## config.mk

```make
export PLATFORM = asap7
export DESIGN_NAME = arb_merge_n_sync
export DESIGN_NICKNAME = d
export VERILOG_FILES = /design/src/rtl/arb_merge_pkg.sv /design/src/rtl/sync_fifo_ch.sv /design/src/rtl/arb_merge_n_sync.sv
export SDC_FILE = /design/constraint.sdc
export NUM_CORES = 1
export LEC_CHECK = 0
export ABC_CLOCK_PERIOD_IN_PS = 1010
export BUFFER_PORTS_ARGS = -buffer_cell BUFx2_ASAP7_75t_R
export CAP_MARGIN = 20
export CORE_ASPECT_RATIO = 2
export CORE_MARGIN = 1
export CORE_UTILIZATION = 34
export CORNER = WC
export CTS_CLUSTER_SIZE = 12
export DETAILED_ROUTE_END_ITERATION = 10
export GPL_TIMING_DRIVEN = 0
export PLACE_DENSITY = 0.56
export SLEW_MARGIN = 20
export SYNTH_ARGS = -nofsm -noshare
export SYNTH_HDL_FRONTEND = slang
export SYNTH_HIERARCHICAL = 1
export SYNTH_MINIMUM_KEEP_SIZE = 0
export SYNTH_SLANG_ARGS = --single-unit
```

## constraint.sdc

```tcl
# times in ps, capacitances in fF
create_clock -name clk -period 1010 [get_ports clk]
set_input_delay 202 -clock clk [delete_from_list [all_inputs] [get_ports clk]]
set_output_delay 202 -clock clk [all_outputs]
set_load 3 [all_outputs]
```

## src/rtl/arb_merge_pkg.sv

```systemverilog
// Shared constants and helpers for the N-channel arbitrated merge.
`timescale 1ns/1ps
package arb_merge_pkg;

  localparam int ARB_FIXED = 0;
  localparam int ARB_RR    = 1;
  localparam int MAX_CH    = 16;

  function automatic int clog2_f(input int v);
    int r;
    r = 0;
    for (int i = 0; i < 31; i++) begin
      if ((longint'(1) << i) < longint'(v)) r = i + 1;
    end
    return r;
  endfunction

  // First requester at or above ptr, wrapping at n; returns a one-hot vector.
  function automatic logic [MAX_CH-1:0] rr_pick(input logic [MAX_CH-1:0] req,
                                                input logic [3:0] ptr,
                                                input int n);
    logic [MAX_CH-1:0] g;
    logic              found;
    int                idx;
    g     = '0;
    found = 1'b0;
    for (int i = 0; i < MAX_CH; i++) begin
      if (i < n) begin
        idx = int'(ptr) + i;
        if (idx >= n) idx = idx - n;
        if (!found && req[idx[3:0]]) begin
          g[idx[3:0]] = 1'b1;
          found       = 1'b1;
        end
      end
    end
    return g;
  endfunction

endpackage

```

## src/rtl/sync_fifo_ch.sv

```systemverilog
// Per-channel circular buffer; storage is not reset, only pointers and count.
`timescale 1ns/1ps
module sync_fifo_ch
  import arb_merge_pkg::*;
#(
  parameter  int DEPTH      = 2,
  parameter  int DATA_WIDTH = 6,
  localparam int AW         = clog2_f(DEPTH),
  localparam int CW         = AW + 1
) (
  input  logic                  clk,
  input  logic                  rstn,
  input  logic                  i_push,
  input  logic                  i_pop,
  input  logic [DATA_WIDTH-1:0] i_data,
  output logic                  o_full,
  output logic                  o_empty,
  output logic [DATA_WIDTH-1:0] o_head,
  output logic [CW-1:0]         o_count
);

  logic [DATA_WIDTH-1:0] r_mem [DEPTH];
  logic [AW-1:0]         r_wptr;
  logic [AW-1:0]         r_rptr;
  logic [CW-1:0]         r_count;
  logic                  w_push;
  logic                  w_pop;

  assign o_full  = (r_count == CW'(DEPTH));
  assign o_empty = (r_count == '0);
  assign o_head  = r_mem[r_rptr];
  assign o_count = r_count;
  assign w_push  = i_push & ~o_full;
  assign w_pop   = i_pop & ~o_empty;

  always_ff @(posedge clk) begin
    if (w_push) r_mem[r_wptr] <= i_data;
  end

  // DEPTH is a power of two, so pointers wrap by natural overflow.
  always_ff @(posedge clk or negedge rstn) begin
    if (!rstn) begin
      r_wptr  <= '0;
      r_rptr  <= '0;
      r_count <= '0;
    end else begin
      if (w_push) r_wptr <= r_wptr + 1'b1;
      if (w_pop)  r_rptr <= r_rptr + 1'b1;
      if (w_push && !w_pop)      r_count <= r_count + 1'b1;
      else if (w_pop && !w_push) r_count <= r_count - 1'b1;
    end
  end

endmodule

```

## src/rtl/arb_merge_n_sync.sv

```systemverilog
// N-channel buffered merge with fixed-priority or round-robin arbitration
// feeding a registered, channel-tagged valid/ready output slot.
`timescale 1ns/1ps
module arb_merge_n_sync
  import arb_merge_pkg::*;
#(
  parameter  int NUM_CH     = 4,
  parameter  int DATA_WIDTH = 6,
  parameter  int DEPTH      = 2,
  parameter  int RR_MODE    = 1,
  localparam int CH_W       = clog2_f(NUM_CH)
) (
  input  logic                         clk,
  input  logic                         rstn,
  input  logic [NUM_CH-1:0]            i_valid,
  input  logic [NUM_CH*DATA_WIDTH-1:0] i_data,
  output logic [NUM_CH-1:0]            o_ready,
  output logic                         o_valid,
  output logic [DATA_WIDTH-1:0]        o_data,
  output logic [CH_W-1:0]              o_ch_id,
  input  logic                         i_ready,
  output logic [NUM_CH-1:0]            o_grant
);

  localparam int CNT_W = clog2_f(DEPTH) + 1;

  logic [NUM_CH-1:0]     w_push;
  logic [NUM_CH-1:0]     w_pop;
  logic [NUM_CH-1:0]     w_full;
  logic [NUM_CH-1:0]     w_empty;
  logic [NUM_CH-1:0]     w_req;
  logic [NUM_CH-1:0]     w_grant;
  logic [NUM_CH-1:0]     w_grant_fp;
  logic [NUM_CH-1:0]     w_grant_rr;
  logic [MAX_CH-1:0]     w_rr_full;
  logic [DATA_WIDTH-1:0] w_head  [NUM_CH];
  logic [CNT_W-1:0]      w_count [NUM_CH];
  logic [CH_W-1:0]       w_gidx;
  logic [CH_W-1:0]       w_ptr_nxt;
  logic [DATA_WIDTH-1:0] w_gdata;
  logic                  w_load;

  logic [CH_W-1:0]       r_ptr;
  logic                  r_valid;
  logic [DATA_WIDTH-1:0] r_data;
  logic [CH_W-1:0]       r_ch_id;
  logic [NUM_CH-1:0]     r_grant;

  for (genvar k = 0; k < NUM_CH; k++) begin : g_ch
    sync_fifo_ch #(
      .DEPTH      (DEPTH),
      .DATA_WIDTH (DATA_WIDTH)
    ) u_fifo (
      .clk     (clk),
      .rstn    (rstn),
      .i_push  (w_push[k]),
      .i_pop   (w_pop[k]),
      .i_data  (i_data[k*DATA_WIDTH +: DATA_WIDTH]),
      .o_full  (w_full[k]),
      .o_empty (w_empty[k]),
      .o_head  (w_head[k]),
      .o_count (w_count[k])
    );

    assign o_ready[k] = ~w_full[k];
    assign w_push[k]  = i_valid[k] & ~w_full[k];
    assign w_req[k]   = ~w_empty[k];
    assign w_pop[k]   = w_load & w_grant[k];

    a_count_ok: assert property (@(posedge clk) disable iff (!rstn)
      (w_count[k] <= CNT_W'(DEPTH)) && (w_empty[k] == (w_count[k] == '0)));
  end

  assign w_load     = (|w_req) & (~r_valid | i_ready);
  assign w_grant_fp = w_req & (~w_req + 1'b1);
  assign w_rr_full  = rr_pick(MAX_CH'(w_req), 4'(r_ptr), NUM_CH);
  assign w_grant_rr = w_rr_full[NUM_CH-1:0];
  assign w_grant    = (RR_MODE == ARB_RR) ? w_grant_rr : w_grant_fp;

  // Grant is one-hot, so the last match is the only match.
  always_comb begin
    w_gidx  = '0;
    w_gdata = '0;
    for (int k = 0; k < NUM_CH; k++) begin
      if (w_grant[k]) begin
        w_gidx  = CH_W'(k);
        w_gdata = w_head[k];
      end
    end
  end

  assign w_ptr_nxt = (w_gidx == CH_W'(NUM_CH - 1)) ? '0 : w_gidx + 1'b1;

  always_ff @(posedge clk or negedge rstn) begin
    if (!rstn) begin
      r_ptr   <= '0;
      r_valid <= 1'b0;
      r_data  <= '0;
      r_ch_id <= '0;
      r_grant <= '0;
    end else if (w_load) begin
      r_ptr   <= w_ptr_nxt;
      r_valid <= 1'b1;
      r_data  <= w_gdata;
      r_ch_id <= w_gidx;
      r_grant <= w_grant;
    end else if (r_valid && i_ready) begin
      r_valid <= 1'b0;
    end
  end

  assign o_valid = r_valid;
  assign o_data  = r_data;
  assign o_ch_id = r_ch_id;
  assign o_grant = r_grant;

endmodule

```

==> results of run 1 <==
critical path, cell delays in order, from the launching register on:
cell,delay (ps)
DFFASRHQNx1,126
INVx3,30
AND2x2,36
INVx1,15
BUFx2,37
sequential cells by signal (all words and copies together) (netlist names):
signal / cells
r_ptr: 2
g_ch.u_fifo/r_mem: 48
o_ch_id: 2
g_ch.u_fifo/r_rptr: 4
g_ch.u_fifo/o_count: 8
o_valid: 1
g_ch.u_fifo/r_wptr: 4
o_grant: 4
o_data: 6
cells by family (layout without fill, tap and decap cells):
family          after synthesis  count (layout)  share of synthesized area, %
simple gates                117             117                         17.34
buf+inv                     101             164                         11.42
compound gates              143             143                         26.23
xor+xnor                      8               8                         2.119
other cells                   5              31                        0.3613
flops                        79              79                         42.53
synthesized netlist by cell type:
cell          n
AND2x2       19
AND2x4        1
AND3x1        7
AND4x2        1
AO211x2       4
AO21x1       31
AO21x2       17
AO221x1       1
AO221x2       1
AO32x1        1
AOI21x1      10
AOI22x1       6
BUFx12f       4
BUFx2         4
BUFx3         6
BUFx4f        1
BUFx6f        6
DFFASRHQNx1  31
DFFHQNx1     48
INVx1        70
INVx2         2
INVx3         4
INVx8         4
NAND2x1      50
NOR2x1       24
NOR2x2        3
OA211x2       9
OA21x2       49
OA222x2       6
OAI21x1       8
OR2x2         8
OR3x1         4
TIEHIx1       5
XOR2x2        8
power groups by stage:
stage	logic [mW]	clock network [mW]	registers [mW]
detailed placement	0.255	0	0.171
global route	0.268	0.0632	0.170
finish	0.254	0.0599	0.167
global placement	0.254	0	0.170
CTS	0.256	0.0607	0.168
floorplan	0.224	0	0.166
worst paths after layout:
path                            slack [ps]                         to                 startpoint  cells past startpoint
worst max-delay path                   469                 o_ready[3]  g_ch[3].u_fifo/o_count[1]                      4
worst min register to register          84                  o_data[3]                  o_data[3]                      1
min in group asynchronous              143      g_ch[2].u_fifo/r_wptr                       rstn                      1
worst min-delay path                    84                  o_data[3]                  o_data[3]                      1
max in group asynchronous              814  g_ch[3].u_fifo/o_count[1]                       rstn                      1
worst max register to register         490      g_ch[2].u_fifo/r_rptr  g_ch[1].u_fifo/o_count[0]                      9
layout make-up:
type | count | share of cell area (%)
clock inverter | 2 | 0.2041
tap | 138 | 5.633
clock buffer | 14 | 3.041
tie | 31 | 1.898
buffer | 21 | 4.000
inverter | 80 | 5.673
multi-input combinational | 268 | 38.71
timing repair buffer | 47 | 4.796
sequential | 79 | 36.04
per-layer routing:
layer | wire length, um | part of all wire, % | GRT usage [%] | vias to the layer above
M4 | 43 | 3.9 | 1.599 | 35
M3 | 613 | 56 | 13.46 | 94
M5 | 48 | 4.4 | 2.596 | 0
M6 | 0 | 0 | 0 | 0
M7 | 0 | 0 | 0 | -
M1 | - | - | - | 1592
M2 | 391 | 36 | 10.84 | 2042
stage by stage:
step / utilization (%) / setup WS, ps / power [mW] / instances / instance area (um2)
after floorplan: - / 528.3 / 0.3900 / 479 / 61.67
after CTS: 40.81 / 466.7 / 0.4850 / 680 / 71.44
after global placement: 39.49 / 490.3 / 0.4238 / 664 / 69.12
final: 40.81 / 469.3 / 0.4815 / 680 / 71.44
after global routing: 40.81 / 452.3 / 0.5016 / 680 / 71.44
after detailed placement: 39.49 / 492.3 / 0.4260 / 664 / 69.12
==> flow_summary_export.csv, run 1 <==
group,metric,value,unit
final_layout,areaGrowthSynthToFinish,18.02,%
final_layout,final_common_cell,"INVx1",
critical_path,cp_max_fo,5,
critical_path,startpoint_type,"flip-flop",
route,drtPass1Iterations,2,
synthesis,synth.area.top_cells,"DFFHQNx1, DFFASRHQNx1, OA21x2, NAND2x1, INVx1",
placement,io_buffers,47,
die,fp.dieArea,238.6,um2
final_layout,drive_above_1_share,40.59,%
power_and_ir_drop,combPwrFrac,52.8,%
die,coreArea,175.0,um2
clocking,clk_pin_slew,41,ps
timing,skew,7.298,ps
clocking,cts_root_buf,"BUFx4",
synthesis,ys_seq_area_share,42.53,%
hold_path,hold_class,"reg2reg",
job,maxCapViolations,0,
final_layout,multi_input_area,27.66,um2
synthesis,synth_top_area_cell,"DFFHQNx1",
route,vias,3763,
route,drt-wirelength-per-cell,1.612,um
timing,hold_ws,83.59,ps
die,io_pins,48,
critical_path,worstSetupPathType,"reg2out",
synthesis,synth_top_area_share,23.12,%
timing,tightest_slew,221.0,ps
power_and_ir_drop,p_leak,733.8,nW
critical_path,critPathArrivalTime,339,ps
clocking,cts_resized,0,
clocking,clk_path_buf_depth,2,
power_and_ir_drop,switchingPower,173.7,uW
critical_path,critPathRequiredTime,808,ps
placement,gp_congestion,0.5374,
route,drc_errors,0,
synthesis,yosys_warnings,36,
final_layout,regArea,25.75,um2
route,routed_via_density,5.534,
final_layout,fillers,938,
synthesis,avgSynthCellArea,0.1336,um2
timing,fmax,1.850,GHz
timing,setup_violations,0,
power_and_ir_drop,ir_drop,1455,uV
power_and_ir_drop,power_frac_seq,34.8,%
power_and_ir_drop,power.density,6739,nW/um2
power_and_ir_drop,switching_share,36.08,%
power_and_ir_drop,intPower,307.0,uW
clocking,cts_buffers,9,
status,status,"completed",
clocking,htreeDepth,3,
die,rows,69,
clocking,cts_setup_buffers,0,
route,finalWirelength,1096,um
final_layout,final_nets,568,
synthesis,syn_inst,453,
synthesis,synth_seq_cells,79,
timing,rsz0062_at_grt,"false",
synthesis,synth.cell_area,60.54,um2
timing,hold_viol,0,
final_layout,n_antenna_cell,0,
timing,min_period_over_period,53.53,%
timing,drv_slew,0,
clocking,ctsHoldBuffers,0,
clocking,cts_tree,"done",
timing,fin_tns_setup,0,ps
synthesis,synth.distinct_cells,34,
final_layout,mostFrequentLayoutCells,"INVx1, BUFx2, NAND2x1, OA21x2, DFFHQNx1",
grt,grt_pass1_wl,1799,um
clocking,worstSkewPairLatency,95,ps
timing,fin_crit,540.7,ps
grt,grt_util_all_layers,5.897,%
grt,grt_overflow,0,
die,start_util,34.58,%
route,dr.first_iter.drc_count,85,
timing,relSlewSlack,30.93,%
critical_path,worstSetupEndpointType,"primary output",
power_and_ir_drop,clkPwrFrac,12.4,%
clocking,numClockSinks,79,
placement,place_hpwl,870.2,um
grt,grt_max_degree,32,
die,die_h,20.87,um
route,drtAntennaViolNets,0,
die,dieWidth,11.44,um
grt,grt_pass1_vias,3751,
Power figures use the tool's default switching activity.
==> inputs of run 2 (changes only) <==
--- a/config.mk
+++ b/config.mk
@@ -5,7 +5,7 @@
 export SDC_FILE = /design/constraint.sdc
 export NUM_CORES = 1
 export LEC_CHECK = 0
-export ABC_CLOCK_PERIOD_IN_PS = 1010
+export ABC_CLOCK_PERIOD_IN_PS = 520
 export BUFFER_PORTS_ARGS = -buffer_cell BUFx2_ASAP7_75t_R
 export CAP_MARGIN = 20
 export CORE_ASPECT_RATIO = 2
==> constraint.sdc (replaced) <==
# times in ps, capacitances in fF
create_clock -name clk -period 520 [get_ports clk]
set_input_delay 104 -clock clk [delete_from_list [all_inputs] [get_ports clk]]
set_output_delay 104 -clock clk [all_outputs]
set_load 3 [all_outputs]
==> flow_summary_export.csv, run 2 (same netlist as run 1, synthesis figures left out) <==
group,metric,value,unit
status,status,"completed",
route,routed_via_density,5.562,
route,drc_errors,0,
clocking,cts_tree,"done",
critical_path,r2r_end,"g_ch[1].u_fifo/r_rptr",
final_layout,drive_above_1_share,41.25,%
timing,rsz0062_at_grt,"false",
final_layout,areaGrowthSynthToFinish,18.21,%
hold_path,hold_class,"in2reg",
grt,grt_pass1_wl,1800,um
timing,fmax,1.994,GHz
critical_path,cp_max_fo,9,
clocking,clk_path_buf_depth,2,
placement,place_ws,2.259,ps
final_layout,mostFrequentLayoutCells,"INVx1, BUFx2, NAND2x1, OA21x2, DFFHQNx1",
critical_path,worstSetupEndpointType,"flip-flop",
timing,hold_viol,0,
grt,grt_max_degree,32,
hold_path,whs_path_depth,2,
placement,gp_congestion,0.5374,
clocking,ctsHoldBuffers,0,
power_and_ir_drop,power.density,13090,nW/um2
die,io_pins,48,
clocking,cts_root_buf,"BUFx4",
timing,drv_slew,0,
critical_path,worstSetupPathType,"reg2reg",
critical_path,worstSetupPathDepth,10,
grt,grt_overflow,0,
clocking,numClockSinks,79,
grt,grt_util_all_layers,5.897,%
route,dr.first_iter.drc_count,89,
critical_path,path_cells,"BUFx12f > AND2x2 > INVx1 > AO21x1 > AO221x2 > BUFx6f > NOR2x2 > INVx2 > OR2x2 > XOR2x2",
timing,setup_violations,0,
clocking,worstSkewPairLatency,96,ps
die,coreArea,175.0,um2
hold_path,hold_end,"o_valid",
route,drt-wirelength-per-cell,1.611,um
critical_path,path_buf_inv,4,
clocking,htreeDepth,3,
route,drtPass1Iterations,2,
clocking,clk_pin_slew,36,ps
clocking,cts_buffers,9,
die,fp.dieArea,238.6,um2
final_layout,largest_reg_flops,48,
route,drtAntennaViolNets,0,
timing,setup_slack,18.53,ps
timing,fin_crit,501.5,ps
grt,grt_pass1_vias,3744,
route,finalWirelength,1097,um
critical_path,startpoint_type,"flip-flop",
die,rows,69,
timing,relSlewSlack,31.00,%
critical_path,crit_slowest_cell,"DFFASRHQNx1",
power_and_ir_drop,p_leak,735.8,nW
final_layout,regMostFlops,"g_ch.u_fifo/r_mem",
placement,place_hpwl,870.2,um
critical_path,cp_top_family,"buffers and inverters",
die,start_util,34.58,%
final_layout,n_antenna_cell,0,
timing,fin_tns_setup,0,ps
critical_path,slowest_delay,102,ps
critical_path,critPathArrivalTime,568,ps
power_and_ir_drop,ir_drop,2930,uV
hold_path,hold_start,"i_ready",
critical_path,r2r_slack,19,ps
final_layout,final_nets,569,
critical_path,reg2reg_depth,10,
critical_path,critPathRequiredTime,586,ps
die,dieWidth,11.44,um
critical_path,reg2reg_from,"g_ch[2].u_fifo/o_count[0]",
placement,io_buffers,47,
timing,skew,7.492,ps
final_layout,final_common_cell,"INVx1",
timing,min_period_over_period,96.44,%
die,die_h,20.87,um
route,vias,3788,
job,maxCapViolations,0,
timing,tightest_slew,220.8,ps
==> run 2: cell count changes in the layout (fill, tap and decap cells not counted), sizes merged <==
cell,change
BUF,+1
==> run 2: repair_timing <==
action	in CTS	in global routing
endpoints found under the setup margin	1	4
gates resized for setup	0	3
pin swaps	0	1
setup buffers	1	0
==> run 2: cell type report <==
class                      instances  area [um2]
inverter                          80       4.097
multi-input combinational        268       27.66
fill                             941       103.5
buffer                            21       2.858
clock buffer                      14       2.172
timing repair buffer              48       3.499
tie                               31       1.356
clock inverter                     2      0.1458
tap                              138       4.024
sequential                        79       25.75
==> run 2: per-stage QoR <==
step / hold slack [ps] / std cells / instance area (um2) / utilization, % / power [mW]
2_1_floorplan: 75.75 / 479 / 61.67 / - / 0.7570
3_3_place_gp: 83.51 / 664 / 69.12 / 39.49 / 0.8224
3_5_place_dp: 83.55 / 664 / 69.12 / 39.49 / 0.8268
4_1_cts: 22.02 / 681 / 71.51 / 40.85 / 0.9428
5_1_grt: 17.78 / 681 / 71.56 / 40.88 / 0.9761
6_report: 25.37 / 681 / 71.56 / 40.88 / 0.9368
==> run 2: worst reg2reg max path, delay by kind of cell (launching register included) <==
family	cells	stage delay, ps
and+or+nand+nor	3	110
DFF	1	102
AOI/OAI and AO/OA	2	91
xor gates and xnor gates	1	49
buffers and inverters	4	123
==> run 2: how the worst max path moves through the flow <==
| stage | start | end | slack [ps] |
|---|---|---|---|
| 3_5_place_dp | g_ch[1].u_fifo/o_count[0] | g_ch[2].u_fifo/r_rptr | 2 |
| 5_1_grt | g_ch[3].u_fifo/o_count[0] | g_ch[2].u_fifo/r_rptr | 3 |
| 6_report | g_ch[2].u_fifo/o_count[0] | g_ch[1].u_fifo/r_rptr | 19 |
| 2_1_floorplan | g_ch[1].u_fifo/o_count[0] | g_ch[2].u_fifo/r_rptr | 38 |
| 4_1_cts | g_ch[0].u_fifo/o_count[0] | g_ch[1].u_fifo/r_rptr | 10 |
| 3_3_place_gp | g_ch[1].u_fifo/o_count[0] | g_ch[2].u_fifo/r_rptr | 0.3 |
==> run 2: power breakdown <==
group	total [mW]	switching [mW]	internal, mW
sequential	0.325	0.0606	0.264
clock	0.116	0.0506	0.0658
combinational	0.495	0.227	0.268
==> run 2: routing by layer <==
layer	wire length, um	GRT usage [%]	part of all wire, %	up-vias
M1	-	-	-	1594
M2	393	10.90	36	2066
M3	611	13.41	56	92
M4	43	1.599	3.9	36
M5	48	2.596	4.4	0
M6	0	0	0	0
M7	0	0	0	-
==> inputs of run 3 (changes only) <==
--- a/config.mk
+++ b/config.mk
@@ -12,10 +12,10 @@
 export CORE_MARGIN = 1
 export CORE_UTILIZATION = 34
 export CORNER = WC
-export CTS_CLUSTER_SIZE = 12
 export DETAILED_ROUTE_END_ITERATION = 10
 export GPL_TIMING_DRIVEN = 0
 export PLACE_DENSITY = 0.56
+export SETUP_SLACK_MARGIN = 20.0
 export SLEW_MARGIN = 20
 export SYNTH_ARGS = -nofsm -noshare
 export SYNTH_HDL_FRONTEND = slang
==> flow_summary_export.csv, run 3 (same netlist as run 1, synthesis figures left out) <==
group,metric,value,unit
status,status,"completed",
critical_path,cp_max_fo,7,
clocking,clk_path_buf_depth,2,
critical_path,critPathRequiredTime,587,ps
timing,fin_crit,484.8,ps
power_and_ir_drop,p_leak,744.6,nW
die,start_util,34.58,%
critical_path,critPathArrivalTime,552,ps
final_layout,fillers,953,
final_layout,final_cell_area,72.03,um2
clocking,numClockSinks,79,
power_and_ir_drop,power.density,13100,nW/um2
power_and_ir_drop,ir_drop,2934,uV
placement,io_buffers,47,
clocking,cts_root_buf,"BUFx4",
critical_path,startpoint_type,"flip-flop",
timing,rsz0062_at_grt,"true",
final_layout,largest_reg_flops,48,
job,maxCapViolations,0,
die,fp.dieArea,238.6,um2
placement,place_area,69.12,um2
timing,fin_tns_setup,0,ps
route,drc_errors,0,
die,die_h,20.87,um
timing,relSlewSlack,30.97,%
placement,gp_congestion,0.5374,
clocking,ctsHoldBuffers,0,
timing,drv_slew,0,
route,routed_via_density,5.579,
timing,skew,7.083,ps
grt,grt_pass1_wl,1798,um
hold_path,hold_class,"in2reg",
critical_path,worstSetupEndpointType,"flip-flop",
timing,tightest_slew,220.9,ps
clocking,clk_pin_slew,37,ps
final_layout,mostFrequentLayoutCells,"INVx1, BUFx2, NAND2x1, OA21x2, DFFHQNx1",
clocking,worstSkewPairLatency,95,ps
route,drtPass1Iterations,3,
die,io_pins,48,
grt,grt_max_degree,32,
die,dieWidth,11.44,um
die,coreArea,175.0,um2
final_layout,n_antenna_cell,0,
timing,hold_viol,0,
timing,fmax,2.063,GHz
critical_path,crit_slowest_cell,"DFFASRHQNx1",
clocking,cts_tree,"done",
grt,grt_util_all_layers,5.894,%
die,rows,69,
timing,setup_violations,0,
final_layout,areaGrowthSynthToFinish,18.98,%
clocking,htreeDepth,3,
critical_path,path_cells,"BUFx12f > AND2x2 > AND4x2 > INVx2 > OAI21x1 > NOR2x2 > OR3x1 > OAI21x1 > AO21x1",
timing,min_period_over_period,93.23,%
route,drtAntennaViolNets,0,
route,drt-wirelength-per-cell,1.610,um
route,finalWirelength,1101,um
route,dr.first_iter.drc_count,68,
timing,setup_slack,35.20,ps
timing,hold_ws,26.23,ps
critical_path,worstSetupPathType,"reg2reg",
final_layout,final_nets,572,
power_and_ir_drop,power,943.7,uW
final_layout,drive_above_1_share,41.94,%
grt,grt_pass1_vias,3744,
clocking,cts_buffers,9,
route,vias,3816,
critical_path,cp_common_cell,"OAI21x1",
final_layout,final_common_cell,"INVx1",
final_layout,regMostFlops,"g_ch.u_fifo/r_mem",
critical_path,slowest_delay,103,ps
placement,place_hpwl,870.2,um
placement,place_ws,2.259,ps
grt,grt_overflow,0,
[run 3: cell count changes in the layout (fill, tap and decap cells not counted), sizes merged]
cell / previous run / this run
BUF: 83 / 86
[run 3: stage by stage]
step                std cells  util (%)
floorplan                 479         -
global placement          664     39.49
detailed placement        664     39.49
CTS                       681     40.92
global route              684     41.15
finish                    684     41.15
[run 3: layer usage]
metal	vias to the layer above	routed length, um	GRT usage [%]	part of all wire (%)
M4	35	44	1.599	4.0
M6	0	0	0	0
M3	98	615	13.41	56
M7	-	0	0	0
M1	1600	-	-	-
M5	0	48	2.596	4.4
M2	2083	392	10.88	36
[run 3: path summary, 6_finish.rpt]
kind	start	endpoint	slack, ps	cells past startpoint
min in group asynchronous	rstn	g_ch[2].u_fifo/r_wptr	43	1
max in group asynchronous	rstn	g_ch[3].u_fifo/o_count[1]	422	1
hold reg to reg	o_data[3]	o_data[3]	83	1
setup / recovery	g_ch[1].u_fifo/o_count[0]	g_ch[3].u_fifo/o_count[0]	35	9
setup reg to reg	g_ch[1].u_fifo/o_count[0]	g_ch[3].u_fifo/o_count[0]	35	9
hold / removal	i_ready	o_valid	26	2
[run 3: worst max-delay path: cells and delay by family, from the launching register on]
kind	cells	cell delay [ps]
and+or+nand+nor	4	220
DFF	1	103
AOI/OAI and AO/OA	3	77
buffers and inverters	2	55
[run 3: timing repair]
action,in CTS,in global routing
resized for setup,5,3
pin swaps,0,1
setup buffers,1,3
endpoints found under the setup margin,5,7
hold endpoints to repair,0,0
[run 3: power breakdown]
| group | switching [mW] | internal [mW] |
|---|---|---|
| combinational | 0.229 | 0.273 |
| sequential | 0.0609 | 0.264 |
| clock | 0.0504 | 0.0658 |
| total | 0.340 | 0.603 |
[run 3: cell type report]
| cell class | instances | area (um2) | share of cell area, % |
|---|---|---|---|
| Multi-Input combinational cell | 268 | 27.83 | 38.64 |
| Sequential cell | 79 | 25.75 | 35.75 |
| Inverter | 80 | 4.112 | 5.709 |
| Tap cell | 138 | 4.024 | 5.587 |
| Timing Repair Buffer | 51 | 3.718 | 5.162 |
| Buffer | 21 | 2.916 | 4.049 |
| Clock buffer | 14 | 2.172 | 3.016 |
| Tie cell | 31 | 1.356 | 1.883 |
| Clock inverter | 2 | 0.1458 | 0.2024 |
